The PDK used here is ASAP7 with modified .lib files: the timing, capacitance and power values were changed, while the .lef, .gds and wire RC files are unchanged. All results below are for the modified .lib, and differ from what the original PDK gives.

$ cat config.mk
export PLATFORM = asap7
export DESIGN_NAME = usb_boot_sequencer_flat
export DESIGN_NICKNAME = d
export VERILOG_FILES = /design/src/rtl/usb_boot_sequencer_if.sv /design/src/rtl/usb_boot_sequencer.sv /design/src/flat_wrapper.sv
export SDC_FILE = /design/constraint.sdc
export NUM_CORES = 1
export LEC_CHECK = 0
export ABC_AREA = 1
export BUFFER_PORTS_ARGS = -buffer_cell BUFx3_ASAP7_75t_R
export CAP_MARGIN = 10
export CORE_UTILIZATION = 41
export CORNER = WC
export CTS_BUF_LIST = BUFx4_ASAP7_75t_R BUFx8_ASAP7_75t_R
export DETAILED_ROUTE_END_ITERATION = 6
export HOLD_SLACK_MARGIN = 8.0
export PLACE_DENSITY_LB_ADDON = 0.08
export SETUP_SLACK_MARGIN = 10.0
export SKIP_CTS_REPAIR_TIMING = 1
export SLEW_MARGIN = 15
export SYNTH_ARGS = -nofsm -noshare
export SYNTH_HDL_FRONTEND = slang
export SYNTH_SLANG_ARGS = --single-unit
export TNS_END_PERCENT = 5
export WC_NLDM_LIB_FILES = /design/modified/asap7sc7p5t_AO_RVT_SS_nldm_211120.lib /design/modified/asap7sc7p5t_INVBUF_RVT_SS_nldm_220122.lib /design/modified/asap7sc7p5t_OA_RVT_SS_nldm_211120.lib /design/modified/asap7sc7p5t_SIMPLE_RVT_SS_nldm_211120.lib /design/modified/asap7sc7p5t_SEQ_RVT_SS_nldm_220123.lib
$ cat constraint.sdc
# times in ps, capacitances in fF
create_clock -name clk_48mhz -period 520 [get_ports clk_48mhz]
set_input_delay 26 -clock clk_48mhz [delete_from_list [all_inputs] [get_ports clk_48mhz]]
set_output_delay 26 -clock clk_48mhz [all_outputs]
set_load 3 [all_outputs]
$ cat src/rtl/usb_boot_sequencer_if.sv
// usb_boot_sequencer_if: PLL lock, boot request, flash idle and reset/pull-up/warmboot lines of the boot sequencer.
interface usb_boot_sequencer_if;
   logic       pll_lock;
   logic       boot_req;
   logic       spi_cs_n;
   logic       core_reset;
   logic       usb_pu;
   logic       wb_boot;
   logic       wb_s1;
   logic       wb_s0;
   logic [2:0] seq_state;
   modport master (
      input  pll_lock, boot_req, spi_cs_n,
      output core_reset, usb_pu, wb_boot, wb_s1, wb_s0, seq_state
   );
   modport slave (
      output pll_lock, boot_req, spi_cs_n,
      input  core_reset, usb_pu, wb_boot, wb_s1, wb_s0, seq_state
   );
endinterface

$ cat src/rtl/usb_boot_sequencer.sv
// usb_boot_sequencer: PLL-lock filtered power-up, USB attach and warmboot hand-off sequencer.
// Optional QUIESCE_TIMEOUT_EN bounds the wait for the SPI flash to go idle.
module usb_boot_sequencer #(
   parameter int         LOCK_FILTER_CYCLES = 4800,
   parameter int         DETACH_CYCLES      = 480000,
   parameter logic [1:0] WARMBOOT_IMAGE     = 2'b01,
   parameter int         QUIESCE_MAX_CYCLES = 65536
) (
   input logic                   clk_48mhz,
   input logic                   reset_n,
   usb_boot_sequencer_if.master  bus
);
   localparam int LW = $clog2(LOCK_FILTER_CYCLES + 1);
   localparam int DW = $clog2(DETACH_CYCLES + 1);
   typedef enum logic [2:0] {
      LOCKWAIT = 3'd0,
      RUN      = 3'd1,
      QUIESCE  = 3'd2,
      DETACH   = 3'd3,
      BOOT     = 3'd4
   } state_t;
   state_t state, nxt;
   logic lock_meta, lock_sync, cs_seen;
   logic lock_done, idle_done, det_done, q_timeout;
   logic [LW-1:0] lock_cnt;
   logic [DW-1:0] det_cnt;
   assign lock_done = lock_sync && lock_cnt == LW'(LOCK_FILTER_CYCLES - 1);
   assign idle_done = cs_seen && bus.spi_cs_n;
   assign det_done  = det_cnt == DW'(DETACH_CYCLES - 1);
`ifdef QUIESCE_TIMEOUT_EN
   localparam int QW = $clog2(QUIESCE_MAX_CYCLES + 1);
   logic [QW-1:0] q_cnt;
   assign q_timeout = q_cnt == QW'(QUIESCE_MAX_CYCLES - 1);
   always_ff @(posedge clk_48mhz or negedge reset_n)
      if (!reset_n) q_cnt <= '0;
      else          q_cnt <= (state == QUIESCE) ? q_cnt + 1'b1 : '0;
`else
   assign q_timeout = 1'b0;
`endif
   always_comb begin
      nxt = state;
      case (state)
         LOCKWAIT: nxt = lock_done ? RUN : LOCKWAIT;
         RUN:      nxt = !lock_sync ? LOCKWAIT : bus.boot_req ? QUIESCE : RUN;
         QUIESCE:  nxt = !lock_sync ? LOCKWAIT : (idle_done || q_timeout) ? DETACH : QUIESCE;
         DETACH:   nxt = det_done ? BOOT : DETACH;
         BOOT:     nxt = BOOT;
         default:  nxt = LOCKWAIT;
      endcase
   end
   // Outputs are registered from the next state so they change together with seq_state.
   always_ff @(posedge clk_48mhz or negedge reset_n)
      if (!reset_n) begin
         state          <= LOCKWAIT;
         lock_meta      <= 1'b0;
         lock_sync      <= 1'b0;
         cs_seen        <= 1'b0;
         lock_cnt       <= '0;
         det_cnt        <= '0;
         bus.core_reset <= 1'b1;
         bus.usb_pu     <= 1'b0;
         bus.wb_boot    <= 1'b0;
         bus.wb_s1      <= WARMBOOT_IMAGE[1];
         bus.wb_s0      <= WARMBOOT_IMAGE[0];
         bus.seq_state  <= 3'd0;
      end else begin
         lock_meta      <= bus.pll_lock;
         lock_sync      <= lock_meta;
         state          <= nxt;
         lock_cnt       <= (state == LOCKWAIT && lock_sync) ?
                           (lock_cnt == LW'(LOCK_FILTER_CYCLES) ? lock_cnt : lock_cnt + 1'b1) : '0;
         det_cnt        <= (state == DETACH) ? det_cnt + 1'b1 : '0;
         cs_seen        <= state == QUIESCE && bus.spi_cs_n;
         bus.core_reset <= !(nxt == RUN || nxt == QUIESCE);
         bus.usb_pu     <= nxt == RUN || nxt == QUIESCE;
         bus.wb_boot    <= nxt == BOOT;
         bus.wb_s1      <= WARMBOOT_IMAGE[1];
         bus.wb_s0      <= WARMBOOT_IMAGE[0];
         bus.seq_state  <= nxt;
      end
endmodule

$ cat src/flat_wrapper.sv
// flat-port wrapper written by rule: the top's interface ports become plain ports
module usb_boot_sequencer_flat 
#(
   parameter int         LOCK_FILTER_CYCLES = 4800,
   parameter int         DETACH_CYCLES      = 480000,
   parameter logic [1:0] WARMBOOT_IMAGE     = 2'b01,
   parameter int         QUIESCE_MAX_CYCLES = 65536
)
  (clk_48mhz, reset_n, bus_pll_lock, bus_boot_req, bus_spi_cs_n, bus_core_reset, bus_usb_pu, bus_wb_boot, bus_wb_s1, bus_wb_s0, bus_seq_state);
  usb_boot_sequencer_if bus_i ();
  input logic clk_48mhz;
  input logic reset_n;
  input wire logic [$bits(bus_i.pll_lock)-1:0] bus_pll_lock;
  input wire logic [$bits(bus_i.boot_req)-1:0] bus_boot_req;
  input wire logic [$bits(bus_i.spi_cs_n)-1:0] bus_spi_cs_n;
  output wire logic [$bits(bus_i.core_reset)-1:0] bus_core_reset;
  output wire logic [$bits(bus_i.usb_pu)-1:0] bus_usb_pu;
  output wire logic [$bits(bus_i.wb_boot)-1:0] bus_wb_boot;
  output wire logic [$bits(bus_i.wb_s1)-1:0] bus_wb_s1;
  output wire logic [$bits(bus_i.wb_s0)-1:0] bus_wb_s0;
  output wire logic [$bits(bus_i.seq_state)-1:0] bus_seq_state;
  assign bus_i.pll_lock = bus_pll_lock;
  assign bus_i.boot_req = bus_boot_req;
  assign bus_i.spi_cs_n = bus_spi_cs_n;
  assign bus_core_reset = bus_i.core_reset;
  assign bus_usb_pu = bus_i.usb_pu;
  assign bus_wb_boot = bus_i.wb_boot;
  assign bus_wb_s1 = bus_i.wb_s1;
  assign bus_wb_s0 = bus_i.wb_s0;
  assign bus_seq_state = bus_i.seq_state;
  usb_boot_sequencer #(.LOCK_FILTER_CYCLES(LOCK_FILTER_CYCLES), .DETACH_CYCLES(DETACH_CYCLES), .WARMBOOT_IMAGE(WARMBOOT_IMAGE), .QUIESCE_MAX_CYCLES(QUIESCE_MAX_CYCLES)) u_core (.clk_48mhz(clk_48mhz), .reset_n(reset_n), .bus(bus_i));
endmodule
$ cat asap7_excerpts/config.mk
# From asap7/config.mk (excerpt)
# The design's config.mk overrides what is set with ?=.
export DONT_USE_CELLS          = *x1p*_ASAP7* *xp*_ASAP7*
export DONT_USE_CELLS          += SDF* ICG*
export IO_PLACER_H             ?= M4
export IO_PLACER_V             ?= M5
export PLACE_DENSITY ?= 0.60
export MIN_ROUTING_LAYER       ?= M2
export MIN_CLK_ROUTING_LAYER   ?= M4
export MAX_ROUTING_LAYER       ?= M7
$ cat asap7_excerpts/tech.lef
# From asap7/lef/asap7_tech_1x_201209.lef (excerpt)
LAYER M2
  TYPE ROUTING ;
  DIRECTION HORIZONTAL ;
  WIDTH 0.018 ;
  PITCH 0.045 0.036 ;
END M2
LAYER M3
  TYPE ROUTING ;
  DIRECTION VERTICAL ;
  PITCH 0.036 ;
  WIDTH 0.018 ;
END M3
LAYER M4
  TYPE ROUTING ;
  DIRECTION HORIZONTAL ;
  PITCH 0.048 ;
  WIDTH 0.024 ;
END M4
LAYER M5
  TYPE ROUTING ;
  DIRECTION VERTICAL ;
  PITCH 0.048 ;
  WIDTH 0.024 ;
END M5
LAYER M6
  TYPE ROUTING ;
  DIRECTION HORIZONTAL ;
  PITCH 0.064 ;
  WIDTH 0.032 ;
END M6
LAYER M7
  TYPE ROUTING ;
  DIRECTION VERTICAL ;
  PITCH 0.064 ;
  WIDTH 0.032 ;
  TYPE ROUTING ;
  DIRECTION VERTICAL ;
END M7
# From asap7/lef/asap7sc7p5t_28_R_1x_220121a.lef (excerpt)
SITE asap7sc7p5t
  CLASS CORE ;
  SIZE 0.054 BY 0.270 ;
END asap7sc7p5t
$ cat asap7_excerpts/setRC.tcl
# From asap7/setRC.tcl (excerpt)
# kohm/um and fF/um, for estimates until the routed wires are extracted.
set_layer_rc -layer M2 -resistance 4.62311E-02 -capacitance 1.84542E-01
set_layer_rc -layer M3 -resistance 3.63251E-02 -capacitance 1.53955E-01
set_layer_rc -layer M4 -resistance 2.03083E-02 -capacitance 1.89434E-01
set_layer_rc -layer M5 -resistance 1.93005E-02 -capacitance 1.71593E-01
set_layer_rc -layer M6 -resistance 1.18619E-02 -capacitance 1.76146E-01
set_layer_rc -layer M7 -resistance 1.25311E-02 -capacitance 1.47030E-01
set_wire_rc -signal -resistance 3.23151E-02 -capacitance 1.73323E-01
set_wire_rc -clock -resistance 5.13971E-02 -capacitance 1.44549E-01
$ cat asap7_excerpts/modified/cells.lib
/* Modified .lib (not the original ASAP7 values) */
/* Excerpt of the modified library that the flow read. It holds, for a selection of cell families,
   the type with the most instances after synthesis (run 1). It also covers part of the worst setup
   path after synthesis (run 1). Delay tables are given for some arcs of that path, cut to the rows
   and columns near its slews and loads. Further tables are examples, with their first few index
   points only. Units and nominal conditions, the same in each file, are given once. Everything else
   is left out. */
/* /design/modified/asap7sc7p5t_AO_RVT_SS_nldm_211120.lib (modified) */
library (asap7sc7p5t_AO_RVT_SS_nldm_211120) {
  delay_model : table_lookup;
  capacitive_load_unit (1,ff);
  leakage_power_unit : "1pW";
  time_unit : "1ps";
  voltage_unit : "1V";
  input_threshold_pct_fall : 50;
  input_threshold_pct_rise : 50;
  nom_voltage : 0.63;
  output_threshold_pct_fall : 50;
  output_threshold_pct_rise : 50;
  slew_lower_threshold_pct_fall : 10;
  slew_lower_threshold_pct_rise : 10;
  slew_upper_threshold_pct_fall : 90;
  slew_upper_threshold_pct_rise : 90;
  lu_table_template (delay_template_7x7_x1) {
    variable_1 : input_net_transition;
    variable_2 : total_output_net_capacitance;
  }
  power_lut_template (power_template_7x7_x1) {
    variable_1 : input_transition_time;
    variable_2 : total_output_net_capacitance;
  }
  cell (AOI21x1_ASAP7_75t_R) {
    area : 0.11664;
    leakage_power () {
      value : 777.771;
    }
    pin (Y) {
      direction : output;
      function : "(!A1 * !B) + (!A2 * !B)";
      max_capacitance : 23.04;
      timing () {
        related_pin : "A2";
        timing_sense : negative_unate;
        timing_type : combinational;
        cell_rise (delay_template_7x7_x1) {
          index_1 ("40, 80");
          index_2 ("2.88, 5.76, 11.52");
          values ( \
            "43.3764, 64.3962, 106.422", \
            "53.4117, 76.2598, 118.227" \
          );
        }
      }
      internal_power () {
        related_pin : "B";
        when : "(!A1 * !A2)";
        rise_power (power_template_7x7_x1) {
          index_1 ("5, 10");
          index_2 ("0.36, 0.72");
          values ( \
            "0.210685, 0.213264", \
            "0.207054, 0.208422" \
          );
        }
      }
    }
    pin (A1) {
      direction : input;
      capacitance : 0.833855;
    }
    pin (A2) {
      direction : input;
      capacitance : 0.717135;
    }
    pin (B) {
      direction : input;
      capacitance : 0.863743;
    }
  }
}
/* /design/modified/asap7sc7p5t_INVBUF_RVT_SS_nldm_220122.lib (modified) */
library (asap7sc7p5t_INVBUF_RVT_SS_nldm_211120) {
  lu_table_template (delay_template_7x7_x1) {
    variable_1 : input_net_transition;
    variable_2 : total_output_net_capacitance;
  }
  cell (BUFx12f_ASAP7_75t_R) {
    area : 0.26244;
    pin (Y) {
      direction : output;
      function : "A";
      max_capacitance : 368.64;
      timing () {
        related_pin : "A";
        timing_sense : positive_unate;
        timing_type : combinational;
        cell_fall (delay_template_7x7_x1) {
          index_1 ("20, 40, 80");
          index_2 ("5.76, 11.52");
          values ( \
            "41.8454, 46.8577", \
            "51.7035, 56.8309", \
            "66.0491, 71.4516" \
          );
        }
      }
    }
    pin (A) {
      direction : input;
      capacitance : 1.82766;
    }
  }
  cell (BUFx2_ASAP7_75t_R) {
    area : 0.0729;
    leakage_power () {
      value : 1489.86;
    }
    pin (Y) {
      direction : output;
      function : "A";
      max_capacitance : 92.16;
    }
    pin (A) {
      direction : input;
      capacitance : 0.42546;
    }
  }
  cell (INVx11_ASAP7_75t_R) {
    area : 0.18954;
    pin (Y) {
      direction : output;
      function : "!A";
      max_capacitance : 368.64;
      timing () {
        related_pin : "A";
        timing_sense : negative_unate;
        timing_type : combinational;
        cell_rise (delay_template_7x7_x1) {
          index_1 ("10, 20, 40");
          index_2 ("5.76, 11.52");
          values ( \
            "13.0321, 17.5362", \
            "16.936, 22.0913", \
            "22.1294, 29.2368" \
          );
        }
      }
    }
    pin (A) {
      direction : input;
      capacitance : 4.10522;
    }
  }
  cell (INVx1_ASAP7_75t_R) {
    area : 0.04374;
    leakage_power () {
      value : 565.726;
    }
    pin (Y) {
      direction : output;
      function : "!A";
      max_capacitance : 46.08;
    }
    pin (A) {
      direction : input;
      capacitance : 0.405136;
    }
  }
}
/* /design/modified/asap7sc7p5t_OA_RVT_SS_nldm_211120.lib (modified) */
library (asap7sc7p5t_OA_RVT_SS_nldm_211120) {
  lu_table_template (delay_template_7x7_x1) {
    variable_1 : input_net_transition;
    variable_2 : total_output_net_capacitance;
  }
  cell (OA21x2_ASAP7_75t_R) {
    area : 0.10206;
    leakage_power () {
      value : 2096.37;
    }
    pin (Y) {
      direction : output;
      function : "(A1 * B) + (A2 * B)";
      max_capacitance : 92.16;
      timing () {
        related_pin : "A1";
        timing_sense : positive_unate;
        timing_type : combinational;
        cell_rise (delay_template_7x7_x1) {
          index_1 ("5, 10");
          index_2 ("1.44, 2.88, 5.76");
          values ( \
            "50.7315, 60.4792, 77.4927", \
            "53.3037, 63.0648, 80.0839" \
          );
        }
      }
    }
    pin (A1) {
      direction : input;
      capacitance : 0.518135;
    }
    pin (A2) {
      direction : input;
      capacitance : 0.548353;
    }
    pin (B) {
      direction : input;
      capacitance : 0.536924;
    }
  }
}
/* /design/modified/asap7sc7p5t_SIMPLE_RVT_SS_nldm_211120.lib (modified) */
library (asap7sc7p5t_SIMPLE_RVT_SS_nldm_211120) {
  lu_table_template (delay_template_7x7_x1) {
    variable_1 : input_net_transition;
    variable_2 : total_output_net_capacitance;
  }
  power_lut_template (power_template_7x7_x1) {
    variable_1 : input_transition_time;
    variable_2 : total_output_net_capacitance;
  }
  cell (AND3x1_ASAP7_75t_R) {
    area : 0.08748;
    leakage_power () {
      value : 1130.85;
    }
    pin (Y) {
      direction : output;
      function : "(A * B * C)";
      max_capacitance : 46.08;
      timing () {
        related_pin : "A";
        timing_sense : positive_unate;
        timing_type : combinational;
        cell_rise (delay_template_7x7_x1) {
          index_1 ("5, 10");
          index_2 ("0.72, 1.44");
          values ( \
            "51.1335, 60.4355", \
            "53.0637, 62.3108" \
          );
        }
      }
    }
    pin (A) {
      direction : input;
      capacitance : 0.488315;
    }
    pin (B) {
      direction : input;
      capacitance : 0.454908;
    }
    pin (C) {
      direction : input;
      capacitance : 0.454205;
    }
  }
  cell (NAND2x1_ASAP7_75t_R) {
    area : 0.08748;
    leakage_power () {
      value : 734.328;
    }
    pin (Y) {
      direction : output;
      function : "(!A) + (!B)";
      max_capacitance : 46.08;
    }
    pin (A) {
      direction : input;
      capacitance : 0.758417;
    }
    pin (B) {
      direction : input;
      capacitance : 0.758044;
    }
  }
  cell (NAND2x2_ASAP7_75t_R) {
    area : 0.1458;
    pin (Y) {
      direction : output;
      function : "(!A) + (!B)";
      max_capacitance : 92.16;
      timing () {
        related_pin : "B";
        timing_sense : negative_unate;
        timing_type : combinational;
        cell_fall (delay_template_7x7_x1) {
          index_1 ("40, 80");
          index_2 ("1.44, 2.88, 5.76");
          values ( \
            "21.8834, 28.1198, 37.8145", \
            "28.0287, 36.6514, 49.9141" \
          );
        }
      }
    }
    pin (A) {
      direction : input;
      capacitance : 1.4688;
    }
    pin (B) {
      direction : input;
      capacitance : 1.56698;
    }
  }
  cell (NOR2x1_ASAP7_75t_R) {
    area : 0.08748;
    leakage_power () {
      value : 1095.55;
    }
    pin (Y) {
      direction : output;
      function : "(!A * !B)";
      max_capacitance : 46.08;
      internal_power () {
        related_pin : "B";
        rise_power (power_template_7x7_x1) {
          index_1 ("5, 10, 20");
          index_2 ("0.72, 1.44, 2.88");
          values ( \
            "0.193388, 0.196203, 0.197748", \
            "0.188203, 0.191579, 0.194403", \
            "0.18402, 0.186767, 0.190983" \
          );
        }
      }
    }
    pin (A) {
      direction : input;
      capacitance : 0.676948;
    }
    pin (B) {
      direction : input;
      capacitance : 0.688071;
    }
  }
  cell (NOR3x2_ASAP7_75t_R) {
    area : 0.2916;
    pin (Y) {
      direction : output;
      function : "(!A * !B * !C)";
      max_capacitance : 92.16;
      timing () {
        related_pin : "B";
        timing_sense : negative_unate;
        timing_type : combinational;
        cell_fall (delay_template_7x7_x1) {
          index_1 ("80, 160, 320");
          index_2 ("1.44, 2.88");
          values ( \
            "42.093, 49.1369", \
            "58.9889, 68.3324", \
            "84.2849, 97.0484" \
          );
        }
      }
    }
    pin (A) {
      direction : input;
      capacitance : 1.80248;
    }
    pin (B) {
      direction : input;
      capacitance : 1.75449;
    }
    pin (C) {
      direction : input;
      capacitance : 1.61295;
    }
  }
  cell (OR2x2_ASAP7_75t_R) {
    area : 0.08748;
    leakage_power () {
      value : 1162.41;
    }
    pin (Y) {
      direction : output;
      function : "(A) + (B)";
      max_capacitance : 92.16;
      timing () {
        related_pin : "A";
        timing_sense : positive_unate;
        timing_type : combinational;
        cell_rise (delay_template_7x7_x1) {
          index_1 ("5, 10");
          index_2 ("1.44, 2.88");
          values ( \
            "34.9862, 42.1027", \
            "37.5118, 44.6215" \
          );
        }
      }
    }
    pin (A) {
      direction : input;
      capacitance : 0.435191;
    }
    pin (B) {
      direction : input;
      capacitance : 0.447875;
    }
  }
  cell (TIEHIx1_ASAP7_75t_R) {
    area : 0.04374;
    leakage_power () {
      value : 1.00438;
    }
    pin (H) {
      direction : output;
      function : "1";
    }
  }
}
/* /design/modified/asap7sc7p5t_SEQ_RVT_SS_nldm_220123.lib (modified) */
library (asap7sc7p5t_SEQ_RVT_SS_nldm_220123) {
  lu_table_template (delay_template_7x7) {
    variable_1 : input_net_transition;
    variable_2 : total_output_net_capacitance;
  }
  power_lut_template (passive_power_template_7x1) {
    variable_1 : input_transition_time;
  }
  cell (DFFASRHQNx1_ASAP7_75t_R) {
    area : 0.37908;
    leakage_power () {
      value : 2883.16;
    }
    pin (QN) {
      direction : output;
      function : "IQN";
      max_capacitance : 46.08;
      timing () {
        related_pin : "CLK";
        timing_sense : non_unate;
        timing_type : rising_edge;
        cell_fall (delay_template_7x7) {
          index_1 ("5, 10");
          index_2 ("1.44, 2.88");
          values ( \
            "127.372, 147.529", \
            "130.003, 150.165" \
          );
        }
      }
    }
    pin (CLK) {
      direction : input;
      capacitance : 0.308127;
      internal_power () {
        when : "(!D * !RESETN * !SETN * !QN)";
        rise_power (passive_power_template_7x1) {
          index_1 ("5, 10, 20");
          values ( \
            "0.199532, 0.198054, 0.195714" \
          );
        }
      }
    }
    pin (D) {
      direction : input;
      capacitance : 0.374746;
    }
    pin (RESETN) {
      direction : input;
      capacitance : 0.499858;
    }
    pin (SETN) {
      direction : input;
      capacitance : 0.728751;
    }
    ff (IQN,IQNN) {
      clear : "!SETN";
      clocked_on : "CLK";
      next_state : "!D";
      preset : "!RESETN";
    }
  }
}
Results with the modified .lib:
* The excerpt's cells in the synthesized netlist (run 1)
** Instances and area
- INVx1 :: count 44, area of all instances 1.925 um^2
- NOR2x1 :: count 42, area of all instances 3.674 um^2
- DFFASRHQNx1 :: count 40, area of all instances 15.163 um^2
- AOI21x1 :: count 23, area of all instances 2.683 um^2
- NAND2x1 :: count 20, area of all instances 1.750 um^2
- AND3x1 :: count 10, area of all instances 0.875 um^2
- OA21x2 :: count 8, area of all instances 0.816 um^2
- NAND2x2 :: count 6, area of all instances 0.875 um^2
- BUFx2 :: count 4, area of all instances 0.292 um^2
- NOR3x2 :: count 2, area of all instances 0.583 um^2
- BUFx12f :: count 1, area of all instances 0.262 um^2
- INVx11 :: count 1, area of all instances 0.190 um^2
- OR2x2 :: count 1, area of all instances 0.087 um^2
- TIEHIx1 :: count 1, area of all instances 0.044 um^2
- types not in the excerpt (15) :: count 45, area of all instances 5.628 um^2
- total :: count 248, area of all instances 34.846 um^2

* Cell delays on the worst setup path before layout (run 1)
No wires, ideal clock.
** Start of the path
- Path type :: reg2reg
- Launch clock arrival :: 0.0 ps
** Arcs
- DFFASRHQNx1 :: timing arc CLK -> QN, edges rise -> fall, input transition 0.0 ps, fanout 1, load capacitance 1.83 fF, arc delay 130.2 ps, output arrival 130.2 ps
- BUFx12f :: timing arc A -> Y, edges fall -> fall, input transition 69.5 ps, fanout 5, load capacitance 7.15 fF, arc delay 63.6 ps, output arrival 193.7 ps
- INVx11 :: timing arc A -> Y, edges fall -> rise, input transition 23.8 ps, fanout 4, load capacitance 6.31 fF, arc delay 18.4 ps, output arrival 212.2 ps
- NOR2x2 :: timing arc B -> Y, edges rise -> fall, input transition 20.2 ps, fanout 2, load capacitance 1.86 fF, arc delay 19.5 ps, output arrival 231.7 ps
- NAND2x2 :: timing arc B -> Y, edges fall -> rise, input transition 28.6 ps, fanout 10, load capacitance 9.06 fF, arc delay 56.5 ps, output arrival 288.2 ps
- NOR3x2 :: timing arc B -> Y, edges rise -> fall, input transition 94.7 ps, fanout 2, load capacitance 1.47 fF, arc delay 45.4 ps, output arrival 333.5 ps
- AOI21x1 :: timing arc A2 -> Y, edges fall -> rise, input transition 41.9 ps, fanout 3, load capacitance 3.04 fF, arc delay 45.0 ps, output arrival 378.6 ps
- NAND2x2 :: timing arc B -> Y, edges rise -> fall, input transition 68.7 ps, fanout 2, load capacitance 2.57 fF, arc delay 32.5 ps, output arrival 411.1 ps
- NAND2x2 :: timing arc A -> Y, edges fall -> rise, input transition 36.9 ps, fanout 1, load capacitance 0.37 fF, arc delay 26.9 ps, output arrival 438.0 ps
** End of the path
- Data arrival time :: 438.0 ps
- Data required time :: 467.0 ps
- Slack :: 29.0 ps

Results with the modified .lib:
==> impl_metrics.py, run 1 <==
metrics = {
    "status": {
        "status": "finished, final reports clean",
    },
    "routing": {
        "ant_nets": 0,
        "m3_length_um": 232,
        "vias": 2056,
        "m4WireLength_um": 24,
        "wl_um": 497,
        "drc": 0,
        "wl_m2_um": 233,
        "avgRoutedWirePerCell_um": 1.298,
        "routed_via_density": 5.368,
        "drtIter0Drc": 64,
        "dr.pass1.iters": 2,
    },
    "synth": {
        "syn_avg_cell_area_um2": 0.1405,
        "async_flop_share_pct": 100.0,
        "synth_area_leaders": "DFFASRHQNx1, NOR2x1, AOI21x1, INVx1, NAND2x1",
        "yosys_warnings": 1,
        "ys_ff_latch": 40,
        "yosysSeqAreaShare_pct": 43.51,
        "synth_common_cells": "INVx1, NOR2x1, DFFASRHQNx1",
        "netlist.area_leader.share_pct": 43.51,
        "syn_inst": 248,
        "synth_most_common_cell": "INVx1",
        "syn_area_um2": 34.85,
        "yosys.area.top_type": "DFFASRHQNx1",
        "synth_ff_type": "DFFASRHQNx1",
        "synth.distinct_cells": 29,
    },
    "place": {
        "gp_congestion": 0.5115,
        "portBuffers": 10,
        "pre_cts_slack_ps": 23.69,
        "placed_area_um2": 39.19,
        "dp_hpwl_um": 365,
    },
    "min_path": {
        "worstHoldPathType": "in -> async",
    },
    "floorplan": {
        "die_h_um": 11.22,
        "rows": 33,
        "fp.coreArea_um2": 81.79,
        "die_area_um2": 125.9,
        "dieWidth_um": 11.22,
        "initial_utilization_pct": 42.60,
        "pin_count": 13,
    },
    "global_route": {
        "grt-ovfl-total": 0,
        "grt_pass1_vias": 1927,
        "grt_pass1_wl_um": 855,
        "grt_use_total_pct": 5.219,
        "grt_max_degree": 41,
    },
    "clocking": {
        "cts_tree": "done",
        "clkLatencyLatePin_ps": 116,
        "cts_buffer_depth": 2,
        "clock_tree.root_cell": "BUFx4",
        "clk_pin_slew_ps": 46,
        "cts-buffers-inserted": 5,
        "h-tree-depth": 2,
        "numClockSinks": 40,
    },
    "sta": {
        "clock-skew-final_ps": 7.301,
        "final.min_clock_period_ps": 498.6,
        "worst_pin_slew_ps": 180.0,
        "final_hold_viol_count": 0,
        "finalSetupTns_ps": 0,
        "max_freq_ghz": 2.006,
        "rsz0062_at_grt": "yes",
        "fin_crit_sh_pct": 95.89,
        "slew_violations": 0,
        "slew_headroom_pct": 43.75,
        "setup_viol": 0,
        "fin_ws_ps": 21.40,
    },
    "setup_path": {
        "path_delay_family": "simple AND/OR/NAND/NOR gates",
        "crit_chain": "NAND2x1 -> NOR3x1 -> NAND2x1 -> AOI21x1 -> AOI21x1 -> NAND2x2 -> NAND2x2",
        "critPathRequiredTime_ps": 597,
        "crit_fanout": 3,
        "crit_cells": 7,
        "reg2reg_depth": 7,
        "setup.worst_path.end_class": "register",
        "cp.buffers_inverters": 0,
        "critPathMaxStageDelay_ps": 191,
        "path_class": "reg -> reg",
        "cp.arrival_ps": 576,
        "slowest_stage": "DFFASRHQNx1",
        "cp-start-kind": "register",
    },
    "finish": {
        "utilization_pct": 49.93,
        "n_fill_cell": 464,
        "seqCellArea_um2": 15.16,
        "drive_gt1_share_pct": 22.40,
        "n_antenna_cell": 0,
        "final_area_um2": 40.84,
        "nNetsFinal": 321,
        "area_delta_synth_final_pct": 17.20,
        "multi_input_area_um2": 16.33,
    },
    "pwr": {
        "powerDensity_nw_per_um2": 1895,
        "peakVddDrop_v": 0.0008272,
        "p_leak_nw": 295.1,
        "totalPowerFinal_mw": 0.07739,
    },
    "flow_run": {
        "drv_cap": 0,
    },
}
[worst min-delay path, cell delays in order]
cell,delay [ps]
BUFx2,27
BUFx2,34
BUFx2,34
BUFx3,36
BUFx2,39
[cells by family after synthesis]
group | share of synthesized area [%]
buffers and inverters | 9.372
AOI/OAI and AO/OA | 12.80
and+or+nand+nor | 34.06
DFF | 43.51
other | 0.2510
[flip-flops by register name (all words and copies together) (netlist names)]
register,cells
u_core.lock_sync,1
u_core.cs_seen,1
u_core.lock_cnt,13
u_core.lock_meta,1
u_core.bus.core_reset,1
u_core.bus.seq_state,3
u_core.det_cnt,19
u_core.bus.usb_pu,1
[final timing paths]
kind | startpoint | to | slack, ps
max reg2reg | u_core.bus.seq_state[0] | u_core.bus.core_reset | 21
min reg2reg | u_core.lock_meta | u_core.lock_sync | 99
min in group clk_48mhz | bus_pll_lock | u_core.lock_meta | 19
max in group asynchronous | reset_n | u_core.det_cnt[11] | 436
max | u_core.bus.seq_state[0] | u_core.bus.core_reset | 21
min | reset_n | u_core.bus.core_reset | 12
[stage by stage]
| stage | hold WS, ps | std cells |
|---|---|---|
| 6_report | 12.21 | 383 |
| 5_1_grt | 11.14 | 383 |
| 4_1_cts | -102.5 | 371 |
| 3_5_place_dp | 34.45 | 363 |
| 3_3_place_gp | 33.99 | 363 |
| 2_1_floorplan | -34.84 | 288 |
[layout by cell type, fill, tap and decap left out, drive strengths merged]
cell type  synthesis  routed
INV               51      54
NOR2              47      47
TIEHI              1      41
DFFASRHQN         40      40
BUF                6      32
NAND2             26      26
AOI21             23      23
NOR3              11      11
AND3              10      10
OA21               8       8
AND2               8       8
NAND3              6       6
AOI211             3       3
OAI21              2       2
OR3                1       1
OR2                1       1
AO21               1       1
AO32               1       1
AND4               1       1
TIELO              1       1
[metal layers]
| metal | track usage, % | part of all wire (%) | vias up |
|---|---|---|---|
| M6 | 0 | 0 | 0 |
| M3 | 9.633 | 47 | 40 |
| M1 | - | - | 849 |
| M5 | 1.139 | 1.4 | 0 |
| M2 | 13.18 | 47 | 1159 |
| M4 | 1.646 | 4.8 | 8 |
| M7 | 0 | 0 | - |
[power by group]
group / internal, mW / leakage (nW) / switching (mW)
sequential: 0.0401 / 58.3 / 0.000165
clock: 0.0137 / 8.22 / 0.0188
combinational: 0.00141 / 229 / 0.00292
[final cells by class]
cell class | instances | share of cell area [%]
multi-input combinational | 149 | 39.99
clock inverter | 3 | 0.4284
clock buffer | 5 | 1.250
tie | 42 | 4.498
timing repair buffer | 27 | 5.712
tap | 66 | 4.713
inverter | 51 | 6.283
sequential | 40 | 37.13
Note: power is estimated with default switching activity, not from simulation.
==> run 2, diff against run 1 <==
--- a/config.mk
+++ b/config.mk
@@ -8,6 +8,9 @@
 export ABC_AREA = 1
 export BUFFER_PORTS_ARGS = -buffer_cell BUFx3_ASAP7_75t_R
 export CAP_MARGIN = 10
+export CELL_PAD_IN_SITES_DETAIL_PLACEMENT = 0
+export CELL_PAD_IN_SITES_GLOBAL_PLACEMENT = 1
+export CORE_ASPECT_RATIO = 0.9
 export CORE_UTILIZATION = 41
 export CORNER = WC
 export CTS_BUF_LIST = BUFx4_ASAP7_75t_R BUFx8_ASAP7_75t_R
==> constraint.sdc (replaced) <==
# times in ps, capacitances in fF
create_clock -name clk_48mhz -period 629 [get_ports clk_48mhz]
set_input_delay 31.45 -clock clk_48mhz [delete_from_list [all_inputs] [get_ports clk_48mhz]]
set_output_delay 31.45 -clock clk_48mhz [all_outputs]
set_load 3 [all_outputs]
Results with the modified .lib:
==> impl_metrics.py, run 2 (synthesis gave the netlist of run 1 again) <==
metrics = {
    "status": {
        "status": "finished, final reports clean",
    },
    "setup_path": {
        "path_class": "reg -> reg",
        "crit_path_start": "u_core.bus.seq_state[1]",
        "slowest_stage": "DFFASRHQNx1",
        "r2r-end": "u_core.bus.core_reset",
        "crit_chain": "INVx11 -> NOR2x2 -> NAND2x2 -> NOR3x2 -> AOI21x1 -> NAND2x2 -> NAND2x2",
        "crit_path_end": "u_core.bus.core_reset",
        "worstReg2RegStart": "u_core.bus.seq_state[1]",
        "reg2reg_depth": 7,
        "cp.arrival_ps": 605,
        "crit_fanout": 10,
        "critPathMostFrequentCell": "NAND2x2",
        "setup.worst_path.end_class": "register",
        "critPathRequiredTime_ps": 711,
        "rrSetupSlack_ps": 106,
        "critPathMaxStageDelay_ps": 208,
        "cp-start-kind": "register",
    },
    "pwr": {
        "totalPowerFinal_mw": 0.06364,
        "p_leak_nw": 283.3,
        "internal-power_mw": 0.04566,
        "switchingPower_mw": 0.01771,
        "powerDensity_nw_per_um2": 1580,
        "seq_power_share_pct": 52.4,
        "switching_share_pct": 27.82,
        "peakVddDrop_v": 0.0007079,
        "clockPowerShare_pct": 41.6,
        "p_comb_share_pct": 6.0,
    },
    "sta": {
        "slew_headroom_pct": 43.67,
        "max_freq_ghz": 1.913,
        "finalSetupTns_ps": 0,
        "hold_ws_ps": 22.21,
        "slew_violations": 0,
        "final.min_clock_period_ps": 522.9,
        "setup_viol": 0,
        "worst_pin_slew_ps": 180.3,
        "rsz0062_at_grt": "no",
        "clock-skew-final_ps": 6.825,
        "final_hold_viol_count": 0,
        "fin_crit_sh_pct": 83.13,
    },
    "routing": {
        "routed_via_density": 5.495,
        "m4WireLength_um": 29,
        "dr.pass1.iters": 2,
        "wl_m2_um": 241,
        "ant_nets": 0,
        "m3_length_um": 242,
        "wl_um": 523,
        "avgRoutedWirePerCell_um": 1.391,
        "vias": 2066,
        "drc": 0,
        "drtIter0Drc": 37,
    },
    "global_route": {
        "grt_max_degree": 41,
        "grt-ovfl-total": 0,
        "grt_pass1_wl_um": 857,
        "grt_pass1_vias": 1827,
        "grt_use_total_pct": 5.386,
    },
    "clocking": {
        "cts_buffer_depth": 2,
        "clock_tree.root_cell": "BUFx4",
        "h-tree-depth": 2,
        "clkLatencyLatePin_ps": 114,
        "cts-buffers-inserted": 5,
        "clk_pin_slew_ps": 43,
        "numClockSinks": 40,
        "cts_tree": "done",
    },
    "finish": {
        "nNetsFinal": 316,
        "largest_reg_flops": 19,
        "mostFrequentLayoutCell": "INVx1",
        "largest_register": "u_core.det_cnt",
        "drive_gt1_share_pct": 21.15,
        "layout_common_cells": "INVx1, NOR2x1, TIEHIx1",
        "utilization_pct": 48.24,
        "area_delta_synth_final_pct": 15.61,
        "n_antenna_cell": 0,
        "final_area_um2": 40.28,
        "top_regs": "u_core.det_cnt: 19 flops, u_core.lock_cnt: 13 flops, u_core.bus.seq_state: 3 flops",
        "n_fill_cell": 452,
    },
    "floorplan": {
        "dieWidth_um": 11.72,
        "fp.coreArea_um2": 83.51,
        "initial_utilization_pct": 41.72,
        "pin_count": 13,
        "die_area_um2": 125.9,
        "rows": 32,
        "die_h_um": 10.75,
    },
    "place": {
        "dp_hpwl_um": 379.3,
        "gp_congestion": 0.5219,
        "placed_area_um2": 38.72,
        "portBuffers": 10,
    },
    "flow_run": {
        "drv_cap": 0,
    },
    "min_path": {
        "worstHoldPathType": "in -> async",
    },
}
[run 2: cell count changes in the layout (fill, tap and decap cells not counted)]
| cell | before | now |
|---|---|---|
| BUFx3 | 15 | 11 |
| BUFx6f | 2 | 1 |
[run 2: cell type report]
| cell class | instances | area (um^2) | share of cell area, % |
|---|---|---|---|
| Sequential cell | 40 | 15.16 | 37.64 |
| Multi-Input combinational cell | 149 | 16.33 | 40.54 |
| Tap cell | 64 | 1.866 | 4.633 |
| Clock buffer | 5 | 0.5103 | 1.267 |
| Inverter | 51 | 2.566 | 6.370 |
| Clock inverter | 3 | 0.1750 | 0.4343 |
| Tie cell | 42 | 1.837 | 4.560 |
| Timing Repair Buffer | 22 | 1.837 | 4.560 |
[run 2: worst min path at each step]
stage	start	end	slack, ps
2_1_floorplan	reset_n	u_core.bus.core_reset	-29
5_1_grt	bus_pll_lock	u_core.lock_meta	22
4_1_cts	bus_pll_lock	u_core.lock_meta	-97
3_3_place_gp	bus_pll_lock	u_core.lock_meta	39
6_report	reset_n	u_core.bus.core_reset	22
3_5_place_dp	bus_pll_lock	u_core.lock_meta	40
[run 2: metrics by stage]
step                      worst slack [ps]  instances
after floorplan                      138.0        288
after global placement               106.6        357
after detailed placement             101.1        357
after CTS                            99.77        365
after global routing                 81.38        376
final                                106.1        376
[run 2: critical path: cells and delay by family, from the launching register on]
kind,cells,cell delay (ps)
compound gates,1,47
buf+inv,1,32
flops,1,208
simple gates,5,201
[run 2: routing by layer]
metal  GRT usage, %  part of all wire [%]
M7                0                     0
M3            9.912                    46
M4            1.698                   5.5
M2            13.39                    46
M6                0                     0
M5            1.430                   1.9
[run 2: power by group through the flow]
| stage | Sequential (mW) | Clock [mW] | Combinational [mW] |
|---|---|---|---|
| 2_1_floorplan | 0.0345 | 0 | 0.00169 |
| 3_5_place_dp | 0.0345 | 0 | 0.00289 |
| 6_report | 0.0333 | 0.0265 | 0.00384 |
| 4_1_cts | 0.0333 | 0.0281 | 0.00290 |
| 5_1_grt | 0.0333 | 0.0294 | 0.00422 |
| 3_3_place_gp | 0.0345 | 0 | 0.00290 |
==> run 3, diff against run 2 <==
==> constraint.sdc (replaced) <==
# times in ps, capacitances in fF
create_clock -name clk_48mhz -period 430 [get_ports clk_48mhz]
set_input_delay 21.5 -clock clk_48mhz [delete_from_list [all_inputs] [get_ports clk_48mhz]]
set_output_delay 21.5 -clock clk_48mhz [all_outputs]
set_load 3 [all_outputs]
Results with the modified .lib:
==> impl_metrics.py, run 3 (synthesis gave the netlist of run 1 again) <==
metrics = {
    "sta": {
        "slew_headroom_pct": 30.36,
        "fin_ws_ps": -26.62,
        "clock-skew-final_ps": 7.323,
        "rsz0062_at_grt": "yes",
        "final.min_clock_period_ps": 456.6,
        "setup_viol": 29,
        "worst_pin_slew_ps": 222.9,
        "fin_crit_sh_pct": 106.2,
        "max_freq_ghz": 2.190,
        "final_hold_viol_count": 0,
        "slew_violations": 0,
    },
    "floorplan": {
        "die_area_um2": 125.9,
        "die_h_um": 10.75,
        "dieWidth_um": 11.72,
        "fp.coreArea_um2": 83.51,
        "initial_utilization_pct": 41.72,
        "rows": 32,
        "pin_count": 13,
    },
    "finish": {
        "drive_gt1_share_pct": 34.25,
        "nNetsFinal": 369,
        "final_area_um2": 46.32,
        "layout_common_cells": "BUFx3, INVx1, TIEHIx1",
        "multi_input_area_um2": 16.50,
        "largest_register": "u_core.det_cnt",
        "finalNonFillerCells": 429,
        "largest_reg_flops": 19,
        "mostFrequentLayoutCell": "BUFx3",
        "n_antenna_cell": 0,
        "top_regs": "u_core.det_cnt: 19 flops, u_core.lock_cnt: 13 flops, u_core.bus.seq_state: 3 flops",
        "area_delta_synth_final_pct": 32.93,
        "n_fill_cell": 461,
        "seqCellArea_um2": 15.16,
    },
    "setup_path": {
        "cp-start-kind": "register",
        "slowest_stage": "DFFASRHQNx1",
        "crit_chain": "BUFx3 -> NOR2x2 -> NAND2x2 -> BUFx3 -> AOI21x1 -> OA21x2",
        "critPathRequiredTime_ps": 506,
        "critPathMostFrequentCell": "BUFx3",
        "setup.worst_path.end_class": "register",
        "critPathMaxStageDelay_ps": 141,
        "path_delay_family": "flip-flops",
        "crit_fanout": 5,
        "path_class": "reg -> reg",
        "cp.buffers_inverters": 2,
        "cp.arrival_ps": 533,
    },
    "place": {
        "pre_cts_slack_ps": -26.24,
        "gp_congestion": 0.5106,
        "placed_area_um2": 43.54,
        "placed_cells": 408,
        "dp_hpwl_um": 425.4,
        "portBuffers": 10,
    },
    "status": {
        "status": "complete, but fails checks",
        "violations": "negative setup slack",
    },
    "global_route": {
        "grt_pass1_vias": 2154,
        "grt_max_degree": 30,
        "grt_pass1_wl_um": 970,
        "grt-ovfl-total": 0,
        "grt_use_total_pct": 6.006,
    },
    "clocking": {
        "clkLatencyLatePin_ps": 116,
        "cts_tree": "done",
        "h-tree-depth": 2,
        "clk_pin_slew_ps": 45,
        "cts-buffers-inserted": 5,
        "numClockSinks": 40,
        "cts_buffer_depth": 2,
        "clock_tree.root_cell": "BUFx4",
    },
    "min_path": {
        "worstHoldPathType": "in -> reg",
    },
    "routing": {
        "wl_m2_um": 273,
        "avgRoutedWirePerCell_um": 1.317,
        "drtIter0Drc": 30,
        "m3_length_um": 255,
        "wl_um": 565,
        "dr.pass1.iters": 2,
        "m4WireLength_um": 24,
        "drc": 0,
        "vias": 2271,
        "routed_via_density": 5.294,
        "routed.top_layer": "M5",
        "ant_nets": 0,
    },
    "pwr": {
        "peakVddDrop_v": 0.0008299,
        "p_leak_nw": 449.6,
        "powerDensity_nw_per_um2": 2255,
    },
    "flow_run": {
        "drv_cap": 0,
    },
}
[run 3: changes by cell type in the layout (fill, tap and decap cells not counted)]
cell and change:
BUFx8 +2, BUFx4f +1, INVx2 +1, BUFx3 +38, INVx8 +1, NOR2x1 -2, NOR2x2 +2, AND2x2 -1
AND2x4 +1, INVx1 -4, BUFx6f +14
[run 3: cell type report]
class	count	share of cell area (%)
multi-input cells	149	35.63
repair buffers	75	15.80
tie cells	42	3.966
flip-flops and latches	40	32.74
well taps	64	4.029
clock inverters	1	0.1574
clock buffers	7	1.857
inverters	51	5.823
[run 3: final timing paths]
check | start | endpoint | slack (ps) | depth (start not counted)
setup / recovery | u_core.bus.seq_state[0] | u_core.det_cnt[16] | -27 | 6
hold / removal | bus_pll_lock | u_core.lock_meta | 13 | 4
setup reg to reg | u_core.bus.seq_state[0] | u_core.det_cnt[16] | -27 | 6
hold reg to reg | u_core.lock_meta | u_core.lock_sync | 95 | 1
max in group asynchronous | reset_n | u_core.bus.core_reset | 223 | 5
min in group asynchronous | reset_n | u_core.lock_cnt[0] | 32 | 5
[run 3: layer usage]
layer | up-vias | GRT usage, %
M1 | 945 | -
M2 | 1264 | 15.45
M3 | 54 | 10.87
M4 | 8 | 1.473
M5 | 0 | 1.702
M6 | 0 | 0
M7 | - | 0
[run 3: tightest hold or removal path: stages]
cell,delay (ps)
BUFx2,33
BUFx2,40
BUFx3,37
BUFx2,39
[run 3: metrics by stage]
stage / setup TNS, ps / hold WS (ps) / utilization [%] / total power [mW]
floorplan: -430.6 / -39.34 / - / 0.05276
global placement: -357.0 / 29.34 / 52.13 / 0.05496
detailed placement: -391.0 / 29.68 / 52.13 / 0.05499
CTS: -554.8 / -107.5 / 53.25 / 0.1047
global route: -1024 / 8.437 / 55.46 / 0.1086
finish: -364.8 / 13.35 / 55.46 / 0.1044
[run 3: power by group]
group	total [mW]	internal, mW	leakage [nW]	switching [mW]
sequential	0.0486	0.0485	58.3	0.000117
clock	0.0500	0.0270	12.6	0.0230
combinational	0.00582	0.00172	379	0.00372
total	0.104	0.0772	450	0.0268
